**config.mk**
```make
export PLATFORM = ihp-sg13g2
export DESIGN_NAME = alu_arbiter_flat
export DESIGN_NICKNAME = d
export VERILOG_FILES = /design/src/rtl/alu_arbiter_if.sv /design/src/rtl/alu_arbiter.sv /design/src/flat_wrapper.sv
export SDC_FILE = /design/constraint.sdc
export NUM_CORES = 1
export LEC_CHECK = 0
export ABC_AREA = 1
export BUFFER_PORTS_ARGS = -buffer_cell sg13g2_buf_2
export CORE_MARGIN = 20
export CORE_UTILIZATION = 45
export CTS_BUF_LIST = sg13g2_buf_16
export DETAILED_ROUTE_END_ITERATION = 10
export PLACE_DENSITY_LB_ADDON = 0.2
export RECOVER_POWER = 25
export SKIP_CTS_REPAIR_TIMING = 1
export SLEW_MARGIN = 20
export SYNTH_ARGS = -nofsm -noshare
export SYNTH_HDL_FRONTEND = slang
export SYNTH_SLANG_ARGS = --single-unit
```
**constraint.sdc**
```tcl
create_clock -name i_clk -period 4.66 [get_ports i_clk]
set_input_delay 0.466 -clock i_clk [delete_from_list [all_inputs] [get_ports i_clk]]
set_output_delay 0.466 -clock i_clk [all_outputs]
set_load 0.02 [all_outputs]
```
**src/rtl/alu_arbiter_if.sv**
```systemverilog
// Request/response/ALU bundle shared by two requesters and one arbitrated combinational ALU.
// Latency: none (wires only).
// Backpressure: valid/ready on both the request and response channels of each requester.
//
// Ports (as seen by the arbiter, modport slave):
//   i_reqN_valid/op/data_1/data_2 in, o_reqN_ready out   -- requester N request channel
//   o_rspN_valid/result out, i_rspN_ready in             -- requester N response channel
//   o_alu_op/data_1/data_2 out, i_alu_result in          -- shared combinational ALU
interface alu_arbiter_if #(
    parameter int XLEN   = 32,
    parameter int ALUOPS = 4
);
    logic              i_req0_valid;
    logic              o_req0_ready;
    logic [ALUOPS-1:0] i_req0_op;
    logic [XLEN-1:0]   i_req0_data_1;
    logic [XLEN-1:0]   i_req0_data_2;

    logic              i_req1_valid;
    logic              o_req1_ready;
    logic [ALUOPS-1:0] i_req1_op;
    logic [XLEN-1:0]   i_req1_data_1;
    logic [XLEN-1:0]   i_req1_data_2;

    logic              o_rsp0_valid;
    logic              i_rsp0_ready;
    logic [XLEN-1:0]   o_rsp0_result;

    logic              o_rsp1_valid;
    logic              i_rsp1_ready;
    logic [XLEN-1:0]   o_rsp1_result;

    logic [ALUOPS-1:0] o_alu_op;
    logic [XLEN-1:0]   o_alu_data_1;
    logic [XLEN-1:0]   o_alu_data_2;
    logic [XLEN-1:0]   i_alu_result;

    modport slave (
        input  i_req0_valid, i_req0_op, i_req0_data_1, i_req0_data_2,
        input  i_req1_valid, i_req1_op, i_req1_data_1, i_req1_data_2,
        input  i_rsp0_ready, i_rsp1_ready, i_alu_result,
        output o_req0_ready, o_req1_ready,
        output o_rsp0_valid, o_rsp0_result, o_rsp1_valid, o_rsp1_result,
        output o_alu_op, o_alu_data_1, o_alu_data_2
    );

    modport master (
        output i_req0_valid, i_req0_op, i_req0_data_1, i_req0_data_2,
        output i_req1_valid, i_req1_op, i_req1_data_1, i_req1_data_2,
        output i_rsp0_ready, i_rsp1_ready, i_alu_result,
        input  o_req0_ready, o_req1_ready,
        input  o_rsp0_valid, o_rsp0_result, o_rsp1_valid, o_rsp1_result,
        input  o_alu_op, o_alu_data_1, o_alu_data_2
    );
endinterface

```
**src/rtl/alu_arbiter.sv**
```systemverilog
// Round-robin arbiter sharing one combinational ALU between two requesters, one result slot.
// Latency: 1 cycle from request acceptance to response valid; one op per cycle sustained.
// Backpressure: request ready only when the slot is empty or drains this cycle; stalled response holds.
//
// Ports: i_clk, i_rst_n (async active-low); bus (alu_arbiter_if.slave) carries both request
// channels, both response channels and the ALU drive/result; o_busy = response held;
// o_op_count = completed response handshakes (wraps).
module alu_arbiter #(
    parameter int XLEN   = 32,
    parameter int ALUOPS = 4
) (
    input  logic         i_clk,
    input  logic         i_rst_n,
    alu_arbiter_if.slave bus,
    output logic         o_busy,
    output logic [31:0]  o_op_count
);

    typedef enum logic {IDLE = 1'b0, RESP = 1'b1} state_t;

    state_t            state_q, state_d;
    logic              own_q, own_d;
    logic              rr_q, rr_d;
    logic [XLEN-1:0]   result_q, result_d;
    logic [31:0]       op_count_q, op_count_d;

    logic              grant;
    logic              rsp_hs;
    logic              free;
    logic              accept;
    logic [ALUOPS-1:0] alu_op;

    always_ff @(posedge i_clk or negedge i_rst_n) begin
        if (!i_rst_n) begin
            state_q    <= IDLE;
            own_q      <= 1'b0;
            rr_q       <= 1'b0;
            result_q   <= '0;
            op_count_q <= '0;
        end else begin
            state_q    <= state_d;
            own_q      <= own_d;
            rr_q       <= rr_d;
            result_q   <= result_d;
            op_count_q <= op_count_d;
        end
    end

    always_comb begin
        state_d    = state_q;
        own_d      = own_q;
        rr_d       = rr_q;
        result_d   = result_q;
        op_count_d = op_count_q;

        // A lone requester wins outright; contention or silence falls back to the pointer,
        // so the ALU always sees some requester's operands.
        grant = rr_q;
        if (bus.i_req0_valid && !bus.i_req1_valid) begin
            grant = 1'b0;
        end else if (!bus.i_req0_valid && bus.i_req1_valid) begin
            grant = 1'b1;
        end

        // Only the owner's ready can complete the held response.
        rsp_hs = (state_q == RESP) && (own_q ? bus.i_rsp1_ready : bus.i_rsp0_ready);
        free   = (state_q == IDLE) || rsp_hs;

        bus.o_req0_ready = free && !grant;
        bus.o_req1_ready = free && grant;
        accept = (bus.o_req0_ready && bus.i_req0_valid) || (bus.o_req1_ready && bus.i_req1_valid);

        alu_op           = grant ? bus.i_req1_op     : bus.i_req0_op;
        bus.o_alu_op     = alu_op;
        bus.o_alu_data_1 = grant ? bus.i_req1_data_1 : bus.i_req0_data_1;
        bus.o_alu_data_2 = grant ? bus.i_req1_data_2 : bus.i_req0_data_2;

        if (rsp_hs) begin
            op_count_d = op_count_q + 32'd1;
        end

        // A same-cycle acceptance refills the slot behind a draining response.
        if (accept) begin
            state_d  = RESP;
            own_d    = grant;
            rr_d     = !grant;
            result_d = bus.i_alu_result;
        end else if (rsp_hs) begin
            state_d  = IDLE;
        end
    end

    always_comb begin
        bus.o_rsp0_valid  = (state_q == RESP) && !own_q;
        bus.o_rsp1_valid  = (state_q == RESP) && own_q;
        bus.o_rsp0_result = bus.o_rsp0_valid ? result_q : '0;
        bus.o_rsp1_result = bus.o_rsp1_valid ? result_q : '0;
    end

    assign o_busy     = (state_q == RESP);
    assign o_op_count = op_count_q;

endmodule

```
**src/flat_wrapper.sv**
```systemverilog
// flat-port wrapper written by rule: the top's interface ports become plain ports
module alu_arbiter_flat 
#(
    parameter int XLEN   = 32,
    parameter int ALUOPS = 4
)
  (i_clk, i_rst_n, o_busy, o_op_count, bus_i_req0_valid, bus_i_req0_op, bus_i_req0_data_1, bus_i_req0_data_2, bus_i_req1_valid, bus_i_req1_op, bus_i_req1_data_1, bus_i_req1_data_2, bus_i_rsp0_ready, bus_i_rsp1_ready, bus_i_alu_result, bus_o_req0_ready, bus_o_req1_ready, bus_o_rsp0_valid, bus_o_rsp0_result, bus_o_rsp1_valid, bus_o_rsp1_result, bus_o_alu_op, bus_o_alu_data_1, bus_o_alu_data_2);
  alu_arbiter_if #(.XLEN(XLEN), .ALUOPS(ALUOPS)) bus_i ();
  input  logic i_clk;
  input  logic i_rst_n;
  output logic o_busy;
  output logic [31:0] o_op_count;
  input wire logic [$bits(bus_i.i_req0_valid)-1:0] bus_i_req0_valid;
  input wire logic [$bits(bus_i.i_req0_op)-1:0] bus_i_req0_op;
  input wire logic [$bits(bus_i.i_req0_data_1)-1:0] bus_i_req0_data_1;
  input wire logic [$bits(bus_i.i_req0_data_2)-1:0] bus_i_req0_data_2;
  input wire logic [$bits(bus_i.i_req1_valid)-1:0] bus_i_req1_valid;
  input wire logic [$bits(bus_i.i_req1_op)-1:0] bus_i_req1_op;
  input wire logic [$bits(bus_i.i_req1_data_1)-1:0] bus_i_req1_data_1;
  input wire logic [$bits(bus_i.i_req1_data_2)-1:0] bus_i_req1_data_2;
  input wire logic [$bits(bus_i.i_rsp0_ready)-1:0] bus_i_rsp0_ready;
  input wire logic [$bits(bus_i.i_rsp1_ready)-1:0] bus_i_rsp1_ready;
  input wire logic [$bits(bus_i.i_alu_result)-1:0] bus_i_alu_result;
  output wire logic [$bits(bus_i.o_req0_ready)-1:0] bus_o_req0_ready;
  output wire logic [$bits(bus_i.o_req1_ready)-1:0] bus_o_req1_ready;
  output wire logic [$bits(bus_i.o_rsp0_valid)-1:0] bus_o_rsp0_valid;
  output wire logic [$bits(bus_i.o_rsp0_result)-1:0] bus_o_rsp0_result;
  output wire logic [$bits(bus_i.o_rsp1_valid)-1:0] bus_o_rsp1_valid;
  output wire logic [$bits(bus_i.o_rsp1_result)-1:0] bus_o_rsp1_result;
  output wire logic [$bits(bus_i.o_alu_op)-1:0] bus_o_alu_op;
  output wire logic [$bits(bus_i.o_alu_data_1)-1:0] bus_o_alu_data_1;
  output wire logic [$bits(bus_i.o_alu_data_2)-1:0] bus_o_alu_data_2;
  assign bus_i.i_req0_valid = bus_i_req0_valid;
  assign bus_i.i_req0_op = bus_i_req0_op;
  assign bus_i.i_req0_data_1 = bus_i_req0_data_1;
  assign bus_i.i_req0_data_2 = bus_i_req0_data_2;
  assign bus_i.i_req1_valid = bus_i_req1_valid;
  assign bus_i.i_req1_op = bus_i_req1_op;
  assign bus_i.i_req1_data_1 = bus_i_req1_data_1;
  assign bus_i.i_req1_data_2 = bus_i_req1_data_2;
  assign bus_i.i_rsp0_ready = bus_i_rsp0_ready;
  assign bus_i.i_rsp1_ready = bus_i_rsp1_ready;
  assign bus_i.i_alu_result = bus_i_alu_result;
  assign bus_o_req0_ready = bus_i.o_req0_ready;
  assign bus_o_req1_ready = bus_i.o_req1_ready;
  assign bus_o_rsp0_valid = bus_i.o_rsp0_valid;
  assign bus_o_rsp0_result = bus_i.o_rsp0_result;
  assign bus_o_rsp1_valid = bus_i.o_rsp1_valid;
  assign bus_o_rsp1_result = bus_i.o_rsp1_result;
  assign bus_o_alu_op = bus_i.o_alu_op;
  assign bus_o_alu_data_1 = bus_i.o_alu_data_1;
  assign bus_o_alu_data_2 = bus_i.o_alu_data_2;
  alu_arbiter #(.XLEN(XLEN), .ALUOPS(ALUOPS)) u_core (.i_clk(i_clk), .i_rst_n(i_rst_n), .bus(bus_i), .o_busy(o_busy), .o_op_count(o_op_count));
endmodule
```
==> results.tsv, run 1 <==
stage	metric	value	unit
status	outcome	complete, but fails checks	
status	violations	max-fanout violations	
global_routing	antenna_found_initial	0	
routing	drt-initial-drc-count	254	
synthesis	syn_area	0.00703	mm2
min_path	hp-start	u_core.o_op_count[31]	
die	die_w	165	um
worst_setup_path	cp-end-kind	flop	
placed_design	gp_congestion	0.783	
routing	drc_errors	0	
timing	tns	0	ns
synthesis	synth_top_area_frac	0.467	
timing	holdWs	0.272	ns
worst_setup_path	r2r-start	u_core.own_q	
finish	fin_nets	1000	
die	n_tap_cell	0	
min_path	holdCritPathClass	flop to flop	
timing	rsz0062_at_grt	no	
synthesis	netlist_instances	448	
global_routing	track_usage	0.134	
global_routing	grt_max_degree	17	
die	core	0.0151	mm2
global_routing	grt_pass1_vias	4649	
finish	layout-drive-gt1-share	0.409	
timing	slew_headroom	0.896	
worst_setup_path	crit_start	bus_i_rsp1_ready	
synthesis	synth_seq_area_share	0.467	
die	initial_core_util	0.466	
timing	drv_fanout	1	
routing	avgRoutedWirePerCell	32.5	um
run	maxCapViolCount	0	
synthesis	syn_area_per_cell	15.7	um2
die	num_rows	32	
worst_setup_path	worst_ep_arrival_time	2.53	ns
synthesis	ys_types	20	
synthesis	post-synth-top-count-cell	nor2_1	
placed_design	port_buffers	342	
finish	syn2layout_area_growth	57.2	%
clock_tree	cts_tree	done	
timing	final_max_slew_viol_count	0	
worst_setup_path	worstPathMaxFanout	8	
clock_tree	cts.sinks	67	
die	dieArea	0.0272	mm2
clock_tree	clk_pin_slew	0.02	ns
clock_tree	insertion_delay	0.21	ns
clock_tree	htree_levels	4	
clock_tree	numCtsBuffers	17	
timing	worstMarginPinSlew	0.261	ns
die	io_pins	343	
routing	drt_pass1_iterations	4	
synthesis	netlist_top_cells_area	dfrbpq_1 47%, mux2_1 18%, nor2_1 12%, a21oi_1 5.5%, inv_1 4.7%	
finish	antenna_cells	0	
placed_design	dp_hpwl	23300	um
synthesis	synth_ff_type	dfrbpq_1	
worst_setup_path	slowest_stage	nand4_1	
synthesis	ys.warnings.count	1	
worst_setup_path	worstSetupPathType	primary input to flop	
timing	finalClockSkew	0.00997	ns
routing	post_drt_via_cell_ratio	5.39	
worst_setup_path	critPathLaunchType	primary input	
die	die_h	165	um
synthesis	synth_seq_cells	67	
worst_setup_path	cpLargestDelayFamily	simple AND/OR/NAND/NOR gates	
worst_setup_path	crit_top_cell	nand4_1	
global_routing	gr-total-overflow	0	
timing	post-route-period-util	0.524	
routing	via_count	4511	
timing	setup_viol	0	
clock_tree	cts_root_buf	buf_16	
global_routing	grt_pass1_wl	38300	um
routing	wl	27200	um
synthesis	syn_nets	622	
clock_tree	clk_path_buf_depth	2	
timing	finalHoldViolCount	0	
worst_setup_path	path_cells	buf_1 -> nand3_1 -> nand2_1 -> nand4_1 -> nor3_2 -> nand4_1 -> nor3_2 -> nand4_1 -> nor3_2 -> nand4_1 -> nor3_1 -> nor2_1	
synthesis	yosysTopAreaCell	dfrbpq_1	
routing	postRouteAntennaNets	0	
pwr	powerDensity	275	mW/mm2
pwr	power.leakage	0.341	uW
worst_setup_path	cp_data_required_time	4.75	ns
worst_setup_path	slowest_delay	0.25	ns
timing	min_period	2.44	ns
timing	fmaxAchievable	410	MHz
pwr	irDropWorstVdd	7240	uV
worst_setup_path	crit_buf_inv	1	
synthesis	synth_common_cells	113 x nor2_1, 68 x mux2_1, 67 x dfrbpq_1	
==> per-stage QoR <==
step / utilization / total power [uW] / cells / worst slack, ns / area, um2
after floorplan: - / 1770 / 448 / 2.51 / 7030
after global placement: 0.680 / 2280 / 807 / 2.23 / 10300
after global routing: 0.732 / 3190 / 837 / 1.93 / 11100
after detailed placement: 0.680 / 2310 / 807 / 2.12 / 10300
after CTS: 0.735 / 3070 / 837 / 2.30 / 11100
final: 0.732 / 3050 / 837 / 2.22 / 11100
==> cell usage in the layout, fill, tap and decap left out, drive strengths merged <==
cell    instances
nor2          113
nor2b           6
nand4          12
buf           398
nand2          14
o21ai           2
nand3           5
xor2            5
a21oi          43
inv            75
nand3b          1
nor3           12
a21o            1
xnor2          14
dfrbpq         67
mux2           68
nor4            1
==> cells by family after synthesis <==
group                     share of synthesized area
and+or+nand+nor                               0.187
AOI/OAI and AO/OA                            0.0599
muxes                                         0.175
xor gates and xnor gates                     0.0392
DFF                                           0.467
buffers and inverters                        0.0715
==> path summary, 6_finish.rpt <==
path / endpoint / slack [ns] / depth (start not counted)
setup / recovery: u_core.o_op_count[27] / 2.22 / 12
hold / removal: u_core.o_op_count[31] / 0.27 / 1
setup reg to reg: u_core.o_op_count[27] / 2.29 / 11
hold reg to reg: u_core.o_op_count[31] / 0.27 / 1
max in group asynchronous: u_core.o_op_count[1] / 3.18 / 5
min in group asynchronous: u_core.result_q[15] / 0.55 / 1
==> metal layers <==
metal   global-route usage  wire [um]
Metal5             0.00398        213
Metal4              0.0110       1310
Metal3               0.212      12100
Metal2               0.323      13600
==> layout make-up <==
type / count / area [um2]
fillers: 729 / 4040
repair buffers: 381 / 3350
flip-flops and latches: 67 / 3280
multi-input cells: 297 / 3240
clock buffers: 17 / 771
inverters: 62 / 343
clock inverters: 13 / 70.8
==> flip-flops by register name (all words and copies together), names as in the netlist <==
register and cells:
u_core.o_busy 1, u_core.result_q 32, u_core.o_op_count 32, u_core.rr_q 1, u_core.own_q 1
==> power breakdown <==
part	switching (uW)	internal, uW
logic	766	481
clock network	210	534
registers	45.8	1010
Note: power is estimated with default switching activity, not from simulation.
==> run 2: changes to the inputs <==
--- a/config.mk
+++ b/config.mk
@@ -5,10 +5,10 @@
 export SDC_FILE = /design/constraint.sdc
 export NUM_CORES = 1
 export LEC_CHECK = 0
-export ABC_AREA = 1
+export ABC_AREA = 0
 export BUFFER_PORTS_ARGS = -buffer_cell sg13g2_buf_2
 export CORE_MARGIN = 20
-export CORE_UTILIZATION = 45
+export CORE_UTILIZATION = 38
 export CTS_BUF_LIST = sg13g2_buf_16
 export DETAILED_ROUTE_END_ITERATION = 10
 export PLACE_DENSITY_LB_ADDON = 0.2
==> constraint.sdc (replaced) <==
create_clock -name i_clk -period 2 [get_ports i_clk]
set_input_delay 0.2 -clock i_clk [delete_from_list [all_inputs] [get_ports i_clk]]
set_output_delay 0.2 -clock i_clk [all_outputs]
set_load 0.02 [all_outputs]
==> results.tsv, run 2 <==
stage	metric	value	unit
placed_design	place_ws	0.542	ns
die	n_tap_cell	0	
worst_setup_path	cp_data_required_time	1.80	ns
worst_setup_path	worstSetupPathType	flop to primary output	
clock_tree	insertion_delay	0.21	ns
die	dieArea	0.0314	mm2
worst_setup_path	slowest_delay	0.28	ns
worst_setup_path	slowest_stage	buf_1	
synthesis	ys.warnings.count	1	
finish	final_cell_mix	335 x buf_2, 103 x mux2_1, 69 x and2_1, 67 x dfrbpq_1, 45 x buf_1	
finish	fin_nets	912	
min_path	holdCritPathClass	primary input to flop	
routing	post_drt_via_cell_ratio	5.21	
worst_setup_path	r2r-end	u_core.o_op_count[25]	
routing	drt_pass1_iterations	4	
worst_setup_path	cp-endpoint	bus_o_alu_data_2[31]	
timing	finalClockSkew	0.00389	ns
synthesis	synth_common_cells	103 x mux2_1, 69 x and2_1, 67 x dfrbpq_1	
synthesis	post-synth-top-count-cell	mux2_1	
timing	drv_fanout	1	
global_routing	grt_pass1_wl	35400	um
synthesis	synth_ff_type	dfrbpq_1	
synthesis	yosysTopAreaCell	dfrbpq_1	
routing	drc_errors	0	
synthesis	netlist_top_cells_area	dfrbpq_1 46%, mux2_1 26%, and2_1 8.8%, xnor2_1 3.9%, xor2_1 2.6%	
synthesis	synth_seq_cells	67	
timing	finalHoldViolCount	0	
timing	fmaxAchievable	656	MHz
placed_design	dp_hpwl	22200	um
routing	via_count	3904	
clock_tree	cts_tree	done	
timing	tns	0	ns
status	outcome	complete, but fails checks	
synthesis	syn_area	0.00714	mm2
finish	final_common_cell	buf_2	
global_routing	antenna_found_initial	0	
worst_setup_path	reg2reg_slack	0.52	ns
synthesis	synth_seq_area_share	0.459	
die	io_pins	343	
placed_design	port_buffers	342	
synthesis	ys_types	19	
synthesis	synth_top_area_frac	0.459	
pwr	total_power	6590	uW
die	num_rows	35	
global_routing	gr-total-overflow	0	
finish	antenna_cells	0	
timing	final_max_slew_viol_count	0	
timing	setup_viol	0	
clock_tree	cts.sinks	67	
routing	postRouteAntennaNets	0	
clock_tree	clk_path_buf_depth	2	
finish	fillCellCount	935	
timing	rsz0062_at_grt	no	
worst_setup_path	path_cells	nor2_1 -> o21ai_1 -> buf_1 -> mux2_1 -> buf_2	
worst_setup_path	worst_ep_arrival_time	1.32	ns
placed_design	gp_congestion	0.761	
timing	post-route-period-util	0.762	
die	die_h	177	um
finish	layout-drive-gt1-share	0.471	
clock_tree	cts_root_buf	buf_16	
timing	min_period	1.52	ns
worst_setup_path	reg2reg_depth	4	
synthesis	syn_area_per_cell	19.5	um2
routing	drt-initial-drc-count	139	
die	die_w	177	um
clock_tree	clk_pin_slew	0.02	ns
routing	avgRoutedWirePerCell	33.9	um
timing	slew_headroom	0.803	
worst_setup_path	crit_start	u_core.rr_q	
pwr	irDropWorstVdd	6270	uV
global_routing	grt_pass1_vias	4358	
timing	finalWorstSetupSlack	0.477	ns
timing	worstMarginPinSlew	0.495	ns
clock_tree	htree_levels	4	
die	initial_core_util	0.395	
worst_setup_path	critPathLaunchType	flop	
worst_setup_path	r2r-start	u_core.o_op_count[6]	
synthesis	syn_nets	541	
routing	wl	25400	um
global_routing	track_usage	0.107	
pwr	powerDensity	594	mW/mm2
global_routing	grt_max_degree	17	
clock_tree	numCtsBuffers	17	
finish	syn2layout_area_growth	55.2	%
die	core	0.0181	mm2
run	maxCapViolCount	0	
worst_setup_path	worstPathMaxFanout	8	
worst_setup_path	cp-end-kind	primary output	
pwr	power.leakage	0.536	uW
synthesis	netlist_instances	367	
status	violations	max-fanout violations	
-- run 2: cell count changes after synthesis, sizes merged, moves of 8 or more --
cell   previous run  this run
and2              0        69
xor2              5        13
mux2             68       103
inv              62         7
nor2            113         8
a21oi            43         0
-- run 2: how the worst min path moves through the flow --
| stage | start | end | cells after the start |
|---|---|---|---|
| after floorplan | i_rst_n | u_core.o_busy | 0 |
| after global placement | u_core.o_op_count[31] | u_core.o_op_count[31] | 1 |
| after detailed placement | u_core.o_op_count[31] | u_core.o_op_count[31] | 1 |
| after CTS | bus_i_alu_result[14] | u_core.result_q[14] | 2 |
| after global routing | bus_i_alu_result[22] | u_core.result_q[22] | 2 |
| final | bus_i_alu_result[8] | u_core.result_q[8] | 2 |
-- run 2: where the power goes --
group	switching [uW]	total [uW]	internal [uW]
combinational	1290	2490	1210
clock	476	1720	1240
sequential	170	2370	2200
-- run 2: kinds of logic after synthesis --
kind of cell	Yosys count	share of synthesized area
and+or+nand+nor	127	0.166
muxes	103	0.262
DFF	67	0.459
buffers and inverters	36	0.0452
xor gates and xnor gates	32	0.0650
AOI/OAI and AO/OA	2	0.00254
-- run 2: metrics by stage --
stage,hold slack [ns],instance area (um2),utilization,cells
2_1_floorplan,0.297,7140,-,367
3_3_place_gp,0.266,10300,0.568,719
3_5_place_dp,0.270,10300,0.568,719
4_1_cts,0.161,11100,0.614,749
5_1_grt,0.139,11100,0.613,749
6_report,0.180,11100,0.613,749
-- run 2: cell type report --
class / count / area (um2) / share of cell area
Clock buffer: 17 / 771 / 0.0695
Clock inverter: 13 / 70.8 / 0.00638
Sequential cell: 67 / 3280 / 0.296
Inverter: 7 / 38.1 / 0.00344
Multi-Input combinational cell: 264 / 3540 / 0.319
Timing Repair Buffer: 381 / 3390 / 0.306
-- run 2: metal layers --
layer / track usage / routed length (um) / up-vias
Metal1: - / - / 2059
Metal2: 0.244 / 12300 / 1781
Metal3: 0.188 / 12800 / 62
Metal4: 0 / 311 / 2
Metal5: 0 / 7 / -
-- run 2: worst max-delay path: cells and delay by family, from the launching register on --
family | cells | cell delay [ns]
AOI/OAI and AO/OA | 1 | 0.26
buffers and inverters | 2 | 0.40
DFF | 1 | 0.19
muxes | 1 | 0.22
and+or+nand+nor | 1 | 0.05
==> run 3: changes to the inputs <==
==> constraint.sdc (replaced) <==
create_clock -name i_clk -period 1.4 [get_ports i_clk]
set_input_delay 0.14 -clock i_clk [delete_from_list [all_inputs] [get_ports i_clk]]
set_output_delay 0.14 -clock i_clk [all_outputs]
set_load 0.02 [all_outputs]
==> results.tsv, run 3 (synthesis results as in run 2) <==
stage	metric	value	unit
clock_tree	clk_pin_slew	0.02	ns
die	n_tap_cell	0	
routing	via_count	3989	
worst_setup_path	cp_data_required_time	1.26	ns
worst_setup_path	path_cells	nor2_2 -> o21ai_1 -> buf_2 -> buf_4 -> buf_4 -> mux2_1 -> buf_2	
routing	wl	25500	um
global_routing	antenna_found_initial	0	
die	dieArea	0.0314	mm2
global_routing	gr-total-overflow	0	
finish	final_cell_mix	339 x buf_2, 103 x mux2_1, 69 x and2_1, 66 x dfrbpq_1, 40 x buf_1	
global_routing	grt_pass1_wl	35300	um
placed_design	dp_hpwl	21900	um
timing	holdWs	0.119	ns
timing	min_period	1.33	ns
timing	slew_headroom	0.881	
finish	final_common_cell	buf_2	
worst_setup_path	worstPathMaxFanout	8	
pwr	total_power	9630	uW
die	num_rows	35	
die	initial_core_util	0.395	
timing	setup_viol	0	
clock_tree	cts_root_buf	buf_16	
die	die_h	177	um
timing	worstMarginPinSlew	0.297	ns
finish	fin_util	0.628	
finish	fin_nets	923	
clock_tree	cts.sinks	67	
clock_tree	numCtsBuffers	17	
placed_design	gp_congestion	0.756	
global_routing	track_usage	0.107	
timing	finalClockSkew	0.00821	ns
die	core	0.0181	mm2
placed_design	port_buffers	342	
die	io_pins	343	
clock_tree	clk_path_buf_depth	2	
pwr	irDropWorstVdd	8860	uV
clock_tree	cts_tree	done	
routing	drt-initial-drc-count	172	
timing	drv_fanout	1	
worst_setup_path	slowest_delay	0.20	ns
worst_setup_path	critPathLaunchType	flop	
placed_design	dpl.cell_count	721	
finish	fillCellCount	895	
status	outcome	complete, but fails checks	
routing	post_drt_via_cell_ratio	5.25	
finish	antenna_cells	0	
routing	avgRoutedWirePerCell	33.5	um
die	die_w	177	um
timing	post-route-period-util	0.949	
timing	final_max_slew_viol_count	0	
finish	syn2layout_area_growth	59.1	%
routing	postRouteAntennaNets	0	
global_routing	grt_max_degree	17	
run	maxCapViolCount	0	
worst_setup_path	cp-end-kind	primary output	
worst_setup_path	worst_ep_arrival_time	1.19	ns
timing	fmaxAchievable	752	MHz
min_path	whs_path_depth	2	
min_path	holdCritPathClass	primary input to flop	
worst_setup_path	slowest_stage	dfrbpq_2	
routing	drc_errors	0	
status	violations	max-fanout violations	
timing	finalHoldViolCount	0	
worst_setup_path	worstSetupPathType	flop to primary output	
clock_tree	htree_levels	4	
timing	tns	0	ns
finish	final_cells	760	
pwr	powerDensity	847	mW/mm2
pwr	power.leakage	0.528	uW
clock_tree	insertion_delay	0.21	ns
global_routing	grt_pass1_vias	4270	
finish	layout-drive-gt1-share	0.489	
routing	drt_pass1_iterations	4	
worst_setup_path	reg2reg_depth	5	
[run 3: cell count changes in the layout (fill, tap and decap cells not counted), moves of 4 or more]
cell,previous run,this run
buf_1,45,40
buf_4,0,5
buf_8,1,7
buf_2,335,339
[run 3: power breakdown]
| group | internal [uW] | total [uW] | switching [uW] |
|---|---|---|---|
| clock | 1780 | 2470 | 699 |
| sequential | 3150 | 3400 | 252 |
| combinational | 1880 | 3750 | 1870 |
[run 3: metrics by stage]
step | cell area, um2 | worst slack, ns
after floorplan | 7140 | 0.290
after global placement | 10300 | 0.137
after detailed placement | 10300 | 0.127
after CTS | 11100 | -0.123
after global routing | 11400 | -0.00820
final | 11400 | 0.0708
[run 3: layer usage]
layer / vias to the layer above / global-route usage / wire [um]
Metal3: 65 / 0.190 / 12900
Metal2: 1840 / 0.241 / 12200
Metal5: - / 0 / 0
Metal1: 2084 / - / -
Metal4: 0 / 0.00131 / 338
[run 3: critical path, delay by kind of cell (launching register included)]
kind                   cells  cell delay [ns]
muxes                      1             0.17
and+or+nand+nor            1             0.05
buffers and inverters      4             0.45
DFF                        1             0.20
AOI/OAI and AO/OA          1             0.11
[run 3: final cells by class]
| type | instances | area [um2] | share of cell area |
|---|---|---|---|
| sequential | 67 | 3280 | 0.289 |
| inverter | 7 | 38.1 | 0.00335 |
| multi-input combinational | 264 | 3550 | 0.313 |
| timing repair buffer | 392 | 3650 | 0.321 |
| clock inverter | 13 | 70.8 | 0.00623 |
| clock buffer | 17 | 771 | 0.0678 |
[run 3: final timing paths]
path                                       start                     to  slack (ns)
min                          bus_i_alu_result[6]     u_core.result_q[6]        0.12
max                                  u_core.rr_q        bus_o_alu_op[0]        0.07
max reg2reg                 u_core.o_op_count[1]  u_core.o_op_count[26]        0.13
max in group asynchronous                i_rst_n  u_core.o_op_count[14]        0.60
min in group asynchronous                i_rst_n  u_core.o_op_count[27]        0.25
min reg2reg                u_core.o_op_count[31]  u_core.o_op_count[31]        0.27
